## config.mk

```make
export PLATFORM = ihp-sg13g2
export DESIGN_NAME = router_out_arbiter
export DESIGN_NICKNAME = d
export VERILOG_FILES = /design/src/rtl/router_out_arbiter.sv
export SDC_FILE = /design/constraint.sdc
export NUM_CORES = 1
export LEC_CHECK = 0
export BUFFER_PORTS_ARGS = -buffer_cell sg13g2_buf_2
export CAP_MARGIN = 10
export CORE_UTILIZATION = 45
export CTS_CLUSTER_DIAMETER = 80
export DETAILED_ROUTE_END_ITERATION = 6
export PLACE_DENSITY = 0.7
export SLEW_MARGIN = 40
export SYNTH_ARGS = -nofsm -noshare
export SYNTH_HDL_FRONTEND = slang
export SYNTH_SLANG_ARGS = --single-unit
```

## constraint.sdc

```tcl
create_clock -name clk -period 3 [get_ports clk]
set_input_delay 0.15 -clock clk [delete_from_list [all_inputs] [get_ports clk]]
set_output_delay 0.15 -clock clk [all_outputs]
set_load 0.005 [all_outputs]
```

## src/rtl/router_out_arbiter.sv

```systemverilog
// router_out_arbiter: per-output-port packet arbiter for the 16-port router.
// Grants one requesting input port exclusive use of this output port for a
// whole packet. The search for the next owner starts just after the port most
// recently released. A watchdog frees the port if a packet never ends, and a
// saturating counter tallies completed packets for the host.
module router_out_arbiter #(
    parameter int NUM_PORTS = 16,
    parameter int PORT_ID_W = 4,
    parameter int TIMEOUT   = 1024,
    parameter int CNT_W     = 16
) (
    input  logic                 clk,
    input  logic                 reset,
    input  logic [NUM_PORTS-1:0] req,
    input  logic [NUM_PORTS-1:0] eop,
    input  logic                 enable,
    input  logic                 clr_cnt,
    output logic [NUM_PORTS-1:0] gnt,
    output logic [PORT_ID_W-1:0] gnt_id,
    output logic                 busy,
    output logic                 timeout_pulse,
    output logic [CNT_W-1:0]     pkt_cnt
);

    // The watchdog only has to count up to TIMEOUT-1.
    localparam int WDOG_W = (TIMEOUT > 2) ? $clog2(TIMEOUT) : 1;
    localparam logic [WDOG_W-1:0]    WDOG_LAST = WDOG_W'(TIMEOUT - 1);
    localparam logic [PORT_ID_W-1:0] LAST_ID   = PORT_ID_W'(NUM_PORTS - 1);
    localparam logic [NUM_PORTS-1:0] ONE_HOT0  = NUM_PORTS'(1);

    typedef enum logic [1:0] {
        S_IDLE  = 2'd0,
        S_GRANT = 2'd1,
        S_GAP   = 2'd2
    } state_t;

    state_t               state_q, state_d;
    logic [NUM_PORTS-1:0] gnt_q, gnt_d;
    logic [PORT_ID_W-1:0] gnt_id_q, gnt_id_d;
    logic                 busy_q, busy_d;
    logic                 timeout_pulse_q, timeout_pulse_d;
    logic [CNT_W-1:0]     pkt_cnt_q, pkt_cnt_d;
    logic [PORT_ID_W-1:0] ptr_q, ptr_d;
    logic [WDOG_W-1:0]    wdog_q, wdog_d;

    logic                 pick_valid;
    logic [PORT_ID_W-1:0] pick_id;
    logic                 own_eop;
    logic                 own_req;
    logic                 cnt_inc;

    // Port index base+offs, wrapping modulo NUM_PORTS.
    function automatic logic [PORT_ID_W-1:0] rr_index(input logic [PORT_ID_W-1:0] base,
                                                       input int offs);
        int sum;
        sum = int'(base) + offs;
        if (sum >= NUM_PORTS) begin
            sum = sum - NUM_PORTS;
        end
        return PORT_ID_W'(sum);
    endfunction

    assign own_eop = eop[gnt_id_q];
    assign own_req = req[gnt_id_q];

    // Round-robin pick: first requester at or above ptr, wrapping.
    always_comb begin
        pick_valid = 1'b0;
        pick_id    = '0;
        for (int k = 0; k < NUM_PORTS; k++) begin
            if (!pick_valid && req[rr_index(ptr_q, k)]) begin
                pick_valid = 1'b1;
                pick_id    = rr_index(ptr_q, k);
            end
        end
    end

    // Next-state and registered-output logic for the IDLE/GRANT/GAP machine.
    always_comb begin
        state_d         = state_q;
        gnt_d           = gnt_q;
        gnt_id_d        = gnt_id_q;
        busy_d          = busy_q;
        timeout_pulse_d = 1'b0;
        ptr_d           = ptr_q;
        wdog_d          = wdog_q;
        cnt_inc         = 1'b0;

        case (state_q)
            S_IDLE: begin
                if (enable && pick_valid) begin
                    gnt_d    = ONE_HOT0 << pick_id;
                    gnt_id_d = pick_id;
                    busy_d   = 1'b1;
                    wdog_d   = '0;
                    state_d  = S_GRANT;
                end
            end
            S_GRANT: begin
                // eop beats the watchdog so a packet ending on the last
                // allowed cycle is still counted as complete.
                if (own_eop || !own_req || (wdog_q == WDOG_LAST)) begin
                    cnt_inc         = own_eop;
                    timeout_pulse_d = !own_eop && own_req;
                    gnt_d           = '0;
                    busy_d          = 1'b0;
                    ptr_d           = (gnt_id_q == LAST_ID) ? '0 : gnt_id_q + PORT_ID_W'(1);
                    state_d         = S_GAP;
                end else begin
                    wdog_d = wdog_q + WDOG_W'(1);
                end
            end
            S_GAP: begin
                // One dead cycle lets the output framer turn around.
                state_d = S_IDLE;
            end
            default: begin
                state_d = S_IDLE;
                gnt_d   = '0;
                busy_d  = 1'b0;
            end
        endcase
    end

    // Packet counter: host clear has priority, otherwise saturating increment.
    always_comb begin
        pkt_cnt_d = pkt_cnt_q;
        if (clr_cnt) begin
            pkt_cnt_d = '0;
        end else if (cnt_inc && (pkt_cnt_q != {CNT_W{1'b1}})) begin
            pkt_cnt_d = pkt_cnt_q + CNT_W'(1);
        end
    end

    // State and output registers, cleared asynchronously.
    always_ff @(posedge clk or posedge reset) begin
        if (reset) begin
            state_q         <= S_IDLE;
            gnt_q           <= '0;
            gnt_id_q        <= '0;
            busy_q          <= 1'b0;
            timeout_pulse_q <= 1'b0;
            pkt_cnt_q       <= '0;
            ptr_q           <= '0;
            wdog_q          <= '0;
        end else begin
            state_q         <= state_d;
            gnt_q           <= gnt_d;
            gnt_id_q        <= gnt_id_d;
            busy_q          <= busy_d;
            timeout_pulse_q <= timeout_pulse_d;
            pkt_cnt_q       <= pkt_cnt_d;
            ptr_q           <= ptr_d;
            wdog_q          <= wdog_d;
        end
    end

    assign gnt           = gnt_q;
    assign gnt_id        = gnt_id_q;
    assign busy          = busy_q;
    assign timeout_pulse = timeout_pulse_q;
    assign pkt_cnt       = pkt_cnt_q;

endmodule

```

==> out/qor.csv, run 1 <==
metric,value,unit
cp-start-kind,flip-flop,
drv_cap,0,
period_needed,2.828,ns
io_buffers,73,
design.core.area,0.01987,sq mm
cp.arrival,2.86,ns
synth_top_flop_cell,dfrbpq_1,
grt_pass1_wl,31000,um
antenna_left,0,
insertion_delay,0.17,ns
relSlewSlack,85.82,%
wirelength,19980,um
hold_violations,0,
ys.warnings.count,1,
htree_levels,3,
syn-num-nets,612,
dieArea,0.03160,sq mm
status,"finished, final reports clean",
io_pins,74,
reg2regPathDepth,14,
seq_area,0.002645,sq mm
fmax,353.6,MHz
drt_iter0_drc,271,
rsz0062_at_grt,no,
path_max_fanout,7,
synth_seq_area_share,28.85,%
cp_cell_sequence,buf_1 -> mux2_1 -> mux4_1 -> mux2_2 -> nor4_1 -> nand3_1 -> buf_1 -> nor3_2 -> a221oi_1 -> and3_1 -> a21oi_2 -> nand4_1 -> buf_4 -> o21ai_1,
clockRootBuffer,buf_8,
numCtsBuffers,9,
fin_crit_sh,94.26,%
critPathMostFrequentCell,buf_1,
cts_tree,built,
viasPerCell,6.982,
wire_per_inst,29.82,um
multiInputGateArea,0.005646,sq mm
syn_avg_cell_area,15.92,sq um
tns,0,ns
taps,0,
synthMuxAreaShare,22.72,%
start_util,46.15,%
cp_slowest_cell,dfrbpq_1,
critical_path_class,flip-flop to flip-flop,
grt-ovfl-total,0,
dr.pass1.iters,4,
drv_slew,0,
ys_top_cells_by_area,"dfrbpq_1 29%, mux4_1 13%, mux2_1 8.3%",
cts_buffer_depth,2,
n_antenna_cell,0,
drive_above_1_share,16.27,%
synth_top_area_share,28.85,%
routabilityCongestion,0.5273,
fin_nets,706,
cpPeakStageDelay,0.26,ns
synth_xor_area_share,4.432,%
setup_ws,0.1722,ns
antenna_found_initial,0,
tightest_slew,0.3555,ns
dp_slack,0.1034,ns
p_leak,0.6807,uW
syn2layout_area_growth,6.767,%
ys_ff_latch,54,
grt_pass1_vias,4593,
min_path_type,input port to flip-flop,
synth-simple-area-share,21.59,%
clock-skew-final,0.001944,ns
drv_fanout,0,
grt_usage,8.412,%
synth_comb_area_leader,multiplexers,
dieHeight,177.8,um
ir_drop,8422,uV
drc,0,
setup_violations,0,
path_clk_slew,0.03,ns
synthCells,576,
power.density,501.7,mW/mm^2
synth_compound_area_share,12.56,%
min_path_cells,2,
cts.sinks,54,
end_kind,flip-flop,
via_count,4678,
dpl.hpwl,16300,um
cp.required,3.03,ns
grt_max_degree,9,
synth_top_cell_by_area,dfrbpq_1,
fill_cells,1169,
syn_area,0.009170,sq mm
yosys.cell_types.count,36,
die_x,177.8,um
rows,37,
metrics by stage:
| stage | hold WS (ns) | cell area [sq um] | util, % | std cells | power, uW |
|---|---|---|---|---|---|
| 6_report | 0.1551 | 9791 | 49.27 | 670 | 4912 |
| 5_1_grt | 0.1593 | 9791 | 49.27 | 670 | 5238 |
| 4_1_cts | 0.1502 | 9700 | 48.81 | 663 | 4818 |
| 3_5_place_dp | 0.2760 | 9477 | 47.69 | 652 | 4415 |
| 3_3_place_gp | 0.2707 | 9477 | 47.69 | 652 | 4340 |
| 2_1_floorplan | 0.2613 | 9170 | - | 576 | 3915 |
sequential cells by signal, summed over array words and instances (netlist names):
| name | flops |
|---|---|
| busy | 1 |
| gnt | 16 |
| gnt_id | 4 |
| pkt_cnt | 16 |
| ptr_q | 4 |
| state_q | 2 |
| timeout_pulse | 1 |
| wdog_q | 10 |
cell families after synthesis:
logic type,after synthesis
simple gates,229
compound gates,112
flops,54
mux,80
buf+inv,73
xor+xnor,28
cell usage after synthesis, types with 5 or more instances:
cell type and instances:
mux2_1 42, mux4_1 31, mux2_2 7, and2_1 20, a21o_1 15, and3_1 5, nand2b_1 13, xor2_1 11
inv_1 18, buf_2 5, nor3_1 11, nand2_1 52, or2_1 6, dfrbpq_1 54, nand3_1 20, buf_4 7
buf_8 14, o21ai_1 47, a22oi_1 15, nor2_1 59, buf_1 25, nand4_1 12, nor4_1 6, a221oi_1 7
xnor2_1 17, nor2b_1 16, a21oi_1 25
layout make-up:
type / instances / share of cell area [%]
Clock buffer: 9 / 2.168
Clock inverter: 2 / 0.1112
Inverter: 19 / 1.112
Multi-Input combinational cell: 449 / 57.67
Sequential cell: 54 / 27.02
Timing Repair Buffer: 137 / 11.92
power breakdown:
part           internal (uW)  total [uW]  switching [uW]
Sequential              1210        1330             124
Clock                    223         390             167
Combinational           1500        3190            1690
Total                   2930        4910            1980
per-layer routing:
metal	wire length, um	global-route usage, %	vias up
Metal5	0	0	-
Metal4	922	0.1718	0
Metal3	9305	13.51	156
Metal2	9753	20.72	2215
Metal1	-	-	2307
final timing paths:
check / start / endpoint / slack [ns]
worst min register to register: gnt[5] / gnt[5] / 0.28
worst min-delay path: clr_cnt / pkt_cnt[0] / 0.16
min in group asynchronous: reset / gnt[11] / 0.29
max in group asynchronous: reset / wdog_q[7] / 2.14
worst max-delay path: ptr_q[1] / gnt[7] / 0.17
worst max register to register: ptr_q[1] / gnt[7] / 0.17
critical path: cells and delay by family, from the launching register on:
family                 cells  cell delay [ns]
buffers and inverters      3             0.54
and+or+nand+nor            5             0.86
DFF                        1             0.26
AOI/OAI and AO/OA          3             0.39
muxes                      3             0.65
timing repair:
item / 4_1_cts / 5_1_grt
setup buffers: 0 / 7
endpoints found under the setup margin: 0 / 21
gates resized for setup: 0 / 4
hold buffers: 0 / 0
placed cells by master (no fill, tap or decap), drive strengths merged:
cell type	Yosys	final
mux2	49	49
a21o	15	15
nor3	12	12
and2	20	20
nand2	53	53
or2	6	6
nand3	20	20
a22oi	15	15
nand2b	13	13
dfrbpq	54	54
nor2	60	60
and3	5	5
buf	54	146
o21ai	47	47
inv	19	21
a21oi	28	28
nor2b	16	16
nand3b	3	3
xnor2	17	17
a221oi	7	7
and4	1	1
xor2	11	11
nand4	12	12
nor4	8	8
mux4	31	31
Power figures use the tool's default switching activity.
==> run 2: changes to the inputs <==
CORE_MARGIN = 22   (was not set)
MAX_ROUTING_LAYER = Metal4   (was not set)
==> run 2 against run 1 <==
  * Global-route usage grew 2.2 points
  * Sequential cell count is the same
  * First-iteration DRC count shrank 20%
  * Via count shrank 0.86%
  * Register-to-register slack is essentially flat
  * Final area is essentially flat
  * Critical endpoint is now gnt[11]
  * Largest cell class unchanged
==> out/qor.csv, run 2 (synthesis results as in run 1) <==
metric,value,unit,change
setup_ws,0.1853,ns,+0.01318 ns
grtUsagemetal4,0.2630,%,+0.091 points
fin_crit_sh,93.82,%,-0.44 points
htree_levels,3,,unchanged
finalPower,4899,uW,-0.27%
whs,0.1012,ns,-0.05389 ns
dpl.hpwl,16130,um,-1.0%
cp-start-kind,flip-flop,,
clock-skew-final,0.003856,ns,+0.001912 ns
pwr-share-clk,8.1,%,+0.2 points
reg2reg_from,ptr_q[1],,
io_pins,74,,unchanged
place_area,0.009473,sq mm,about the same
critical_path_class,flip-flop to flip-flop,,
cell_internal_pwr,2917,uW,-0.43%
drive_above_1_share,16.37,%,+0.10 points
drt_iter0_drc,217,,-20%
top_usage_layer,Metal2,,
path_max_fanout,7,,unchanged
grt_max_degree,9,,unchanged
insertion_delay,0.17,ns,about the same
dr.pass1.iters,4,,unchanged
hp-start,clr_cnt,,
numCtsBuffers,9,,unchanged
antenna_left,0,,unchanged
io_buffers,73,,unchanged
r2r_slack,0.19,ns,about the same
dieArea,0.03488,sq mm,+10%
syn2layout_area_growth,6.806,%,about the same
taps,0,,unchanged
hold_violations,0,,unchanged
cts_hold_buf,0,,unchanged
relSlewSlack,86.59,%,+0.77 points
clockRootBuffer,buf_8,,
cp.required,3.03,ns,about the same
worstSetupEndpoint,gnt[11],,
netSwitchingFraction,40.43,%,+0.099 points
p_leak,0.6789,uW,-0.27%
rr_endpoint,gnt[11],,
reg2regPathDepth,16,,+2
grt-ovfl-total,0,,unchanged
grt_pass1_wl,30950,um,-0.16%
metal3_usage,12.77,%,-0.73 points
rsz0062_at_grt,yes,,
wirelength,20070,um,+0.43%
power_frac_seq,27.4,%,+0.2 points
viasPerCell,6.902,,-1.2%
drv_slew,0,,unchanged
routabilityCongestion,0.6771,,+28%
cts_buffer_depth,2,,unchanged
fin_nets,708,,+0.28%
dieHeight,186.8,um,+5.1%
p_sw,1981,uW,about the same
die_x,186.8,um,+5.1%
start_util,45.99,%,-0.16 points
n_antenna_cell,0,,unchanged
grt_usage,10.58,%,+2.2 points
startpoint,ptr_q[1],,
design.core.area,0.01994,sq mm,+0.34%
cp.arrival,2.85,ns,about the same
period_needed,2.815,ns,-0.01318 ns
wl_metal4,932,um,+1.1%
tightest_slew,0.3363,ns,-0.01927 ns
ir_drop,6380,uV,-24%
fin_area,0.009794,sq mm,about the same
antenna_found_initial,0,,unchanged
rows,37,,unchanged
final_cell_mix,"81 x buf_2, 59 x nor2_1, 56 x buf_1",,
drv_cap,0,,unchanged
end_kind,flip-flop,,
setup_violations,0,,unchanged
drv_fanout,0,,unchanged
grt_pass1_vias,4734,,+3.1%
dp_slack,0.1523,ns,+0.04885 ns
drc,0,,unchanged
post-route-util,49.12,%,-0.15 points
fmax,355.3,MHz,+0.47%
power.density,500.2,mW/mm^2,-0.31%
p_comb_share,64.6,%,-0.3 points
routed-wl-metal3,9847,um,+5.8%
cts_tree,built,,
final_common_cell,buf_2,,
metal2Wirelength,9286,um,-4.8%
min_path_type,input port to flip-flop,,
via_count,4638,,-0.86%
path_clk_slew,0.03,ns,about the same
status,"finished, final reports clean",,
grt_use_metal2,18.03,%,-2.7 points
wire_per_inst,29.86,um,+0.13%
cts.sinks,54,,unchanged
run 2: worst min-delay path by stage:
stage | cells past startpoint | end | slack (ns)
global route | 2 | pkt_cnt[14] | 0.10
detailed placement | 2 | gnt[8] | 0.28
global placement | 2 | gnt[14] | 0.27
floorplan | 2 | wdog_q[9] | 0.26
finish | 2 | pkt_cnt[14] | 0.10
CTS | 2 | pkt_cnt[14] | 0.09
run 2: layout make-up:
cell class                 instances  area, sq um
clock inverter                     2        10.89
clock buffer                       9        212.3
fill                            1190        10140
sequential                        54         2645
multi-input combinational        449         5637
inverter                          19        108.9
timing repair buffer             139         1179
run 2: stage by stage:
| stage | std cells | setup TNS [ns] |
|---|---|---|
| 5_1_grt | 672 | -0.1307 |
| 4_1_cts | 664 | 0 |
| 3_5_place_dp | 653 | 0 |
| 3_3_place_gp | 653 | 0 |
| 6_report | 672 | 0 |
| 2_1_floorplan | 576 | 0 |
run 2: worst max-delay path: stages (launching register included):
cell and delay, ns:
dfrbpq_1 0.25, buf_4 0.18, buf_2 0.14, buf_1 0.17, inv_1 0.15, mux2_1 0.17, mux4_1 0.25, nor2_1 0.08
nand4_1 0.12, buf_2 0.12, buf_1 0.08, nor2_1 0.16, a221oi_1 0.22, and3_1 0.18, a21oi_2 0.07, nand4_1 0.22
o21ai_1 0.13
run 2: per-layer routing:
metal | vias to the layer above | share of wire [%]
Metal4 | 0 | 4.6
Metal3 | 138 | 49
Metal2 | 2186 | 46
Metal1 | 2314 | -
Metal5 | - | 0
run 2: power groups by stage:
stage	clock, uW	combinational [uW]	sequential (uW)
finish	395	3160	1340
floorplan	0	2640	1280
global placement	0	3010	1340
detailed placement	0	3040	1350
CTS	402	3050	1340
global route	426	3410	1350
run 2: repair_timing:
item | 4_1_cts | 5_1_grt
gates resized for setup | 0 | 4
endpoints found under the hold margin | 0 | 0
setup buffers | 0 | 8
endpoints found under the setup margin | 0 | 24
==> run 3: changes to the inputs <==
clock period = 3.5 ns   (was 3 ns; I/O delays follow)
==> run 3 against run 2 <==
  * Clock skew increased by 0.00059 ns
  * Critical path depth down 4
  * Core utilization fell by 0.96 points
  * Clock power fell by 13%
  * Routed wire length is 1.4% lower
  * Hold slack gained 0.030 ns
  * Final area decreased by 2.0%
  * Combinational power decreased by 16%
  * Critical path type unchanged
==> out/qor.csv, run 3 (synthesis results as in run 1) <==
metric,value,unit,change
status,"finished, final reports clean",,
syn2layout_area_growth,4.709,%,
cts_tree,built,,
start_util,45.99,%,unchanged
cell_internal_pwr,2442,uW,-16%
cts_buffer_depth,2,,unchanged
dieHeight,186.8,um,unchanged
post_cts_resized,0,,unchanged
grt-ovfl-total,0,,unchanged
antenna_left,0,,unchanged
cts_hold_buf,0,,unchanged
dr.pass1.iters,4,,unchanged
pwr-share-clk,8.3,%,+0.2 points
dieArea,0.03488,sq mm,unchanged
cp.arrival,3.02,ns,+0.17 ns
period_needed,2.981,ns,+0.1663 ns
grt_usage,10.45,%,-0.12 points
n_antenna_cell,0,,unchanged
drv_fanout,0,,unchanged
cp.required,3.53,ns,+0.50 ns
io_pins,74,,unchanged
wire_per_inst,30.30,um,+1.5%
drive_above_1_share,15.01,%,-1.4 points
rsz0062_at_grt,no,,
cp-start-kind,flip-flop,,
grt_max_degree,9,,unchanged
dpl.hpwl,16080,um,-0.33%
p_leak,0.6931,uW,+2.1%
drv_cap,0,,unchanged
wirelength,19790,um,-1.4%
viasPerCell,7.012,,+1.6%
fin_crit_sh,85.17,%,-8.7 points
drc,0,,unchanged
netSwitchingFraction,40.70,%,+0.27 points
grt_pass1_wl,30720,um,-0.77%
final_cell_mix,"73 x buf_2, 59 x nor2_1, 54 x dfrbpq_1",,
fin_nets,689,,-2.7%
power_frac_seq,27.5,%,about the same
hold_violations,0,,unchanged
ir_drop,12090,uV,+90%
relSlewSlack,84.79,%,-1.8 points
routabilityCongestion,0.6717,,-0.80%
critical_path_class,flip-flop to flip-flop,,
path_clk_slew,0.03,ns,about the same
p_sw,1677,uW,-15%
insertion_delay,0.17,ns,about the same
via_count,4579,,-1.3%
tns,0,ns,unchanged
path_max_fanout,8,,+1
design.core.area,0.01994,sq mm,unchanged
io_buffers,73,,unchanged
routed-wl-metal3,9479,um,-3.7%
cts.sinks,54,,unchanged
power.density,429.1,mW/mm^2,-14%
taps,0,,unchanged
drt_iter0_drc,292,,+35%
wl_metal4,802,um,-14%
tightest_slew,0.3814,ns,+0.04513 ns
antenna_found_initial,0,,unchanged
rows,37,,unchanged
p_comb_share,64.1,%,-0.5 points
setup_violations,0,,unchanged
grt_pass1_vias,4610,,-2.6%
numCtsBuffers,9,,unchanged
clock-skew-final,0.004448,ns,+0.0005920 ns
fmax,335.5,MHz,-5.6%
final_common_cell,buf_2,,
end_kind,flip-flop,,
die_x,186.8,um,unchanged
min_path_type,input port to flip-flop,,
drv_slew,0,,unchanged
cts_setup_buffers,0,,unchanged
htree_levels,3,,unchanged
metal2Wirelength,9503,um,+2.3%
clockRootBuffer,buf_8,,
post-route-util,48.16,%,-0.96 points
-- run 3: critical path, cell delays in order, from the launching register on --
cell and delay (ns):
dfrbpq_1 0.25, buf_1 0.22, xor2_1 0.24, mux4_1 0.34, mux2_2 0.19, nor4_1 0.13
nand3_1 0.36, nor3_2 0.25, a221oi_1 0.23, and3_1 0.18, a21oi_2 0.07, nand4_1 0.23
o21ai_1 0.14
-- run 3: final timing paths --
| kind | cells past startpoint | slack [ns] | startpoint | endpoint |
|---|---|---|---|---|
| hold / removal | 2 | 0.13 | clr_cnt | pkt_cnt[14] |
| setup reg to reg | 12 | 0.52 | ptr_q[2] | gnt[11] |
| min in group asynchronous | 2 | 0.24 | reset | gnt[5] |
| hold reg to reg | 2 | 0.28 | gnt[14] | gnt[14] |
| setup / recovery | 12 | 0.52 | ptr_q[2] | gnt[11] |
| max in group asynchronous | 6 | 2.29 | reset | wdog_q[8] |
-- run 3: power by group through the flow --
stage               registers [uW]  clock network [uW]  logic [uW]
floorplan                     1100                   0        2260
detailed placement            1140                   0        2590
CTS                           1140                 350        2600
global route                  1150                 373        2830
finish                        1130                 343        2640
global placement              1130                   0        2550
-- run 3: layout make-up --
type	count	area (sq um)
clock buffer	9	212.3
clock inverter	2	10.89
fill	1192	10340
inverter	19	108.9
multi-input combinational	449	5621
sequential	54	2645
timing repair buffer	120	1003
-- run 3: metal layers --
metal / global-route usage, % / up-vias / share of wire (%)
Metal1: - / 2273 / -
Metal2: 18.40 / 2156 / 48
Metal3: 12.34 / 150 / 48
Metal4: 0.05260 / 0 / 4.1
Metal5: - / - / 0
-- run 3: through the flow --
| stage | hold slack (ns) | area (sq um) | std cells | setup WS, ns | power [uW] |
|---|---|---|---|---|---|
| after floorplan | 0.2613 | 9170 | 576 | 1.355 | 3356 |
| after global routing | 0.1229 | 9602 | 653 | 0.3613 | 4348 |
| final | 0.1311 | 9602 | 653 | 0.5190 | 4120 |
| after detailed placement | 0.2750 | 9379 | 642 | 0.6156 | 3733 |
| after CTS | 0.1191 | 9602 | 653 | 0.6103 | 4084 |
| after global placement | 0.2720 | 9379 | 642 | 0.6745 | 3682 |
